`src/rtl/keypad_pkg.sv`:
```
// keypad_pkg
// Shared constants for the keypad scanner and its downstream key register:
// the NO_KEY code, the scanner state encoding and the row drive patterns.
package keypad_pkg;

    localparam logic [4:0] NO_KEY = 5'b10000;

    typedef enum logic [1:0] {
        ST_SCAN     = 2'd0,
        ST_DEBOUNCE = 2'd1,
        ST_EMIT     = 2'd2,
        ST_HOLD     = 2'd3
    } state_t;

    // Active-low one-cold row drive: index 0 -> 4'b1110 ... index 3 -> 4'b0111.
    function automatic logic [3:0] row_drive(input logic [1:0] idx);
        return ~(4'b0001 << idx);
    endfunction

endpackage

```
`src/rtl/keypad_debounce.sv`:
```
// keypad_debounce
// Saturating stable-cycle counter. Counts rising edges on which match is
// high; clear or a missed match returns the count to zero. done is high
// once CYCLES consecutive matches have been seen and stays high while
// match holds.
//   Clock  in   system clock
//   Reset  in   synchronous active-high reset
//   clear  in   force count to zero
//   match  in   current cycle is stable
//   done   out  count has reached CYCLES
module keypad_debounce #(
    parameter int unsigned CYCLES = 8
) (
    input  logic Clock,
    input  logic Reset,
    input  logic clear,
    input  logic match,
    output logic done
);

    localparam int unsigned CNT_W = $clog2(CYCLES + 1);

    logic [CNT_W-1:0] count;

    assign done = (count == CNT_W'(CYCLES));

    always_ff @(posedge Clock) begin
        if (Reset || clear || !match) begin
            count <= '0;
        end else if (!done) begin
            count <= count + 1'b1;
        end
    end

endmodule

```
`src/rtl/keypad_scanner.sv`:
```
// keypad_scanner
// 4x4 matrix keypad scanner: walks an active-low row drive, debounces a
// press, reports it once as a registered one-cycle strobe, then waits for
// a debounced release before scanning again.
//   Clock      in   system clock
//   Reset      in   synchronous active-high reset
//   Row[3:0]   out  row drive, active-low, one bit low
//   Col[3:0]   in   column sense, active-low, pre-synchronised
//   Key_code   out  {invalid, code[3:0]}, NO_KEY unless reporting
//   Key_valid  out  one-cycle report strobe
//
// state       | meaning
// ST_SCAN     | walk rows, wait for any low column
// ST_DEBOUNCE | row frozen, column pattern must stay stable
// ST_EMIT     | one cycle, Key_valid/Key_code presented
// ST_HOLD     | row frozen, wait for a stable all-high release
module keypad_scanner
    import keypad_pkg::*;
#(
    parameter int unsigned SCAN_DIV        = 4,
    parameter int unsigned DEBOUNCE_CYCLES = 8
) (
    input  logic       Clock,
    input  logic       Reset,
    output logic [3:0] Row,
    input  logic [3:0] Col,
    output logic [4:0] Key_code,
    output logic       Key_valid
);

    localparam int unsigned DIV_W = $clog2(SCAN_DIV);

    state_t           state, state_next;
    logic [1:0]       row_idx;
    logic [DIV_W-1:0] div_cnt;
    logic [3:0]       col_latch;
    logic [1:0]       col_idx;
    logic             col_active;
    logic             db_clear, db_match, db_done;

    assign col_active = (Col != 4'b1111);
    assign Row        = row_drive(row_idx);

    keypad_debounce #(
        .CYCLES(DEBOUNCE_CYCLES)
    ) u_debounce (
        .Clock(Clock),
        .Reset(Reset),
        .clear(db_clear),
        .match(db_match),
        .done (db_done)
    );

    // Multi-key press on one row resolves to the lowest column.
    always_comb begin
        col_idx = 2'd3;
        if (!col_latch[0])      col_idx = 2'd0;
        else if (!col_latch[1]) col_idx = 2'd1;
        else if (!col_latch[2]) col_idx = 2'd2;
    end

    always_comb begin
        state_next = state;
        db_clear   = 1'b0;
        db_match   = 1'b0;
        case (state)
            ST_SCAN: begin
                db_clear = 1'b1;
                if (col_active) state_next = ST_DEBOUNCE;
            end
            ST_DEBOUNCE: begin
                db_match = (Col == col_latch);
                if (!db_match)   state_next = ST_SCAN;
                else if (db_done) state_next = ST_EMIT;
            end
            ST_EMIT: begin
                db_clear   = 1'b1;
                state_next = ST_HOLD;
            end
            ST_HOLD: begin
                db_match = !col_active;
                if (db_done) state_next = ST_SCAN;
            end
            default: state_next = ST_SCAN;
        endcase
    end

    always_ff @(posedge Clock) begin
        if (Reset) begin
            state     <= ST_SCAN;
            row_idx   <= 2'd0;
            div_cnt   <= '0;
            col_latch <= 4'b1111;
            Key_valid <= 1'b0;
            Key_code  <= NO_KEY;
        end else begin
            state     <= state_next;
            Key_valid <= (state_next == ST_EMIT);
            Key_code  <= (state_next == ST_EMIT) ? {1'b0, row_idx, col_idx} : NO_KEY;

            if (state == ST_SCAN && state_next == ST_DEBOUNCE) begin
                col_latch <= Col;
            end

            // Divider only runs while scanning; any frozen period restarts
            // the dwell on the row scanning resumes at.
            if (state == ST_SCAN && state_next == ST_SCAN) begin
                if (div_cnt == DIV_W'(SCAN_DIV - 1)) begin
                    div_cnt <= '0;
                    row_idx <= row_idx + 2'd1;
                end else begin
                    div_cnt <= div_cnt + 1'b1;
                end
            end else begin
                div_cnt <= '0;
            end

            if (state == ST_HOLD && state_next == ST_SCAN) begin
                row_idx <= row_idx + 2'd1;
            end
        end
    end

endmodule

```
`config.mk`:
```
export PLATFORM = asap7
export DESIGN_NAME = keypad_scanner
export DESIGN_NICKNAME = d
export VERILOG_FILES = /design/src/rtl/keypad_pkg.sv /design/src/rtl/keypad_debounce.sv /design/src/rtl/keypad_scanner.sv
export SDC_FILE = /design/constraint.sdc
export NUM_CORES = 1
export LEC_CHECK = 0
export ABC_AREA = 1
export BUFFER_PORTS_ARGS = -buffer_cell BUFx4_ASAP7_75t_R
export CAP_MARGIN = 20
export CORE_UTILIZATION = 43
export CORNER = BC
export CTS_BUF_LIST = BUFx4_ASAP7_75t_R BUFx8_ASAP7_75t_R BUFx16f_ASAP7_75t_R
export DETAILED_ROUTE_END_ITERATION = 16
export PLACE_DENSITY = 0.78
export SETUP_SLACK_MARGIN = 15.0
export SLEW_MARGIN = 20
export SYNTH_ARGS = -nofsm -noshare
export SYNTH_HDL_FRONTEND = slang
export SYNTH_SLANG_ARGS = --single-unit
```
`constraint.sdc`:
```
# times in ps, capacitances in fF
create_clock -name Clock -period 160 [get_ports Clock]
set_input_delay 16 -clock Clock [delete_from_list [all_inputs] [get_ports Clock]]
set_output_delay 16 -clock Clock [all_outputs]
set_load 5 [all_outputs]
```
==> results.md <==
* Status: finished with violations
* Failing checks: negative setup slack
* Sequential share of the synthesized area at a little over two fifths
* GPL Wtd Cong at a little under 0.5
* Pwr dens at 19600 nW/um^2
* Grt ovf at 0
* Mapped Area at ~14 sq um
* Peak Freq at approximately 6100 MHz
* RSZ-0062 raised after global routing: true
* Type of origin of the critical path: flop
* # diodes at 0
* Reg-to-reg slack, setup at -3 ps
* Register area at about 5.9 sq um
* CTS Root Cell: BUFx4
* Fin Clk Skew at around 1.6 ps
* Slew HR at about 87%
* Share of cells above drive strength 1 at between 50% and 60%
* Synth warnings at 1
* DR iter-0 viols at 5
* Largest net degree at the start of global routing at 12
* CP Data Required Time at roughly 190 ps
* Wire length per cell at between 1 and 1.5 um
* Beginning of the worst register-to-register path: state[1]
* WS Path Type: flop to flop
* Fill cell count at between 150 and 200
* Worst Tran Pin Value at about 42 ps
* Clock latency on the worst-skew pair at a little under 40 ps
* Cells along the critical path: INVx2 -> NOR2x1 -> NAND3x1 -> NOR2x2 -> NAND2x2 -> BUFx3 -> AND4x2
* Netlist cell types at 19
* Largest cells by area after synthesis: DFFHQNx1 (43%), NAND2x1 (7.7%), INVx1 (6.1%), XOR2x2 (5.9%), AO21x1 (5.8%)
* Final setup violating endpoints at 4
* First-pass GRT wire length at about 390 um
* Max Cap Violations at 0
* VDD IR max at ~9 mV
* Setup TNS at -8.54 ps
* Simple-gate area share of the yosys netlist at a little under a third
* WL M2 at roughly 82 um
* Async set-or-reset flop fraction in the synthesized netlist at 0%
* Worst Setup EP: div_cnt[1]
* Routed wire length at ~230 um
* DRC errors left at 0
* Area leader, netlist: DFFHQNx1
* CP max stage delay at 47 ps
* Die area at between 50 and 60 sq um
* Sink Count at 20
* Detail Placement HPWL at between 150 and 200 um
* FF-to-FF path depth at 7
* Starting Density at between 40 and 50%
* Net count, final at 162
* Gate Count Post-Synth at approximately 110
* Row cnt at 20
* Final core utilization at ~68%
* Num CTS Buffers at 3
* Main combinational cell family by area after synthesis: simple AND/OR/NAND/NOR gates
* GRT Overall Usage at roughly 5.3%
* Drt pass-1 iters at 2
* Setup ws final at -2.95 ps
* IO buf count at 15
* CP max FO at 4
* Post-synthesis adder-cell area fraction at 0%
* Xor/xnor cell area share of the yosys netlist at 5.86%
* Area of the multi-input gates at approximately 7.4 sq um
* Compound-Gate Fraction of Synth Area at about an eighth
* Worst setup EP type: flop
* Post-DRT Antenna Nets at 0
* Synthesized area per cell at about 0.13 sq um
* Final hold violation count at 0
* Synth top cells by count: DFFHQNx1 (20), INVx1 (19), NAND2x1 (12)
* H-tree depth at 1
* Die width at approximately 7.6 um
* Layout area overhead at 48.5%
* M3 routed WL at roughly 120 um
* Most frequent cell after synthesis: DFFHQNx1
* Post-route minimum period at 163 ps
* Crit. Startpoint: state[1]
* Reg-to-Reg End: div_cnt[1]
* Io pins at 16
* Synth Register Bits at 20
* Clk buf depth at 2
* Max stage delay cell, worst path: DFFHQNx2
* CTS tree: built
* Die height at around 7.6 um
* Clk pin slew, worst setup/hold paths at approximately 17 ps
* CORE AREA at approximately 30 sq um
* Fin crit share at 102%
* Worst Hold Class: primary input to flop
* Synth Flop Type: DFFHQNx1
* Via count at between 900 and 1000
* WP data arrival at ~190 ps
* Max-slew violation count at 0
* P_leak at about 15 nW
* Vias in the first global route at a little under 1000
* Via-to-Cell Ratio at 4.94
* Syn_nets at 112
* M4 routed WL at 12 um
* Yosys top cell area share at a little over two fifths
placed cells by master (no fill, tap or decap), types with 3 or more instances in the layout:
master / netlist / final
BUFx2: 0 / 3
XOR2x2: 5 / 5
BUFx6f: 0 / 5
AND2x4: 0 / 3
NAND2x1: 12 / 8
DFFHQNx1: 20 / 18
OAI21x1: 5 / 5
BUFx4: 0 / 14
INVx2: 1 / 4
BUFx3: 1 / 27
AND2x2: 7 / 4
INVx1: 19 / 15
NAND2x2: 1 / 5
NOR2x2: 4 / 4
NOR2x1: 8 / 8
AND3x1: 5 / 5
AO21x1: 9 / 9
cell type report:
class / instances / area share, %
clock buffer: 4 / 2.37
tap: 40 / 5.74
multi-input combinational: 65 / 36.5
timing repair buffer: 46 / 21.8
inverter: 20 / 4.74
sequential: 20 / 28.9
worst min-delay path by stage:
stage,start,endpoint,slack (ps),depth (start not counted)
after floorplan,Col[0],col_latch[0],20,1
after CTS,Reset,state[0],4,3
after global routing,Reset,state[0],3,3
after global placement,Reset,state[0],35,2
after detailed placement,Reset,state[0],35,2
final,Reset,state[0],4,3
worst max-delay path, delay by kind of cell, from the launching register on:
kind          cells  cell delay (ps)
buf+inv           2               26
flops             1               47
simple gates      5               82
through the flow:
| step | std cells | hold WS, ps | area (sq um) | setup slack [ps] | total power, W |
|---|---|---|---|---|---|
| finish | 195 | 4.06 | 20.3 | -2.95 | 0.000398 |
| global placement | 177 | 35.2 | 17.8 | -6.33 | 0.000266 |
| floorplan | 106 | 19.6 | 13.7 | -8.58 | 0.000247 |
| global route | 195 | 3.42 | 20.3 | -8.04 | 0.000408 |
| detailed placement | 177 | 35.3 | 17.8 | -8.56 | 0.000267 |
| CTS | 190 | 4.17 | 19.8 | -2.43 | 0.000400 |
state kept, by name, indices dropped and copies added, names as in the netlist:
register and cells:
Key_code 5, Key_valid 1, col_latch 4, div_cnt 2, row_idx 2, state 2, u_debounce.count 4
kinds of logic after synthesis:
family,after synthesis
AND/OR/NAND/NOR,42
buffers and inverters,21
flip-flops,20
AO/OA/AOI/OAI,18
XOR/XNOR,5
power by group:
part / total (W) / internal, W / switching, W
Combinational: 0.0000654 / 0.0000361 / 0.0000293
Clock: 0.000132 / 0.0000731 / 0.0000594
Sequential: 0.000200 / 0.000195 / 0.00000520
repair_timing:
item                                   in CTS  in global routing
hold buffers                                3                  0
endpoints found under the hold margin       4                  0
gates resized for setup                    20                  3
setup buffers                               6                  5
pin swaps                                  16                 13
setup endpoints to repair                  16                 19
metal layers:
layer	vias up	share of wire, %	global-route usage [%]
M1	425	-	-
M4	12	5.3	1.77
M3	27	54	11.5
M5	0	4.0	2.60
M2	499	36	9.69
M7	-	0	0
M6	0	0	0
Note: power is estimated with default switching activity, not from simulation.
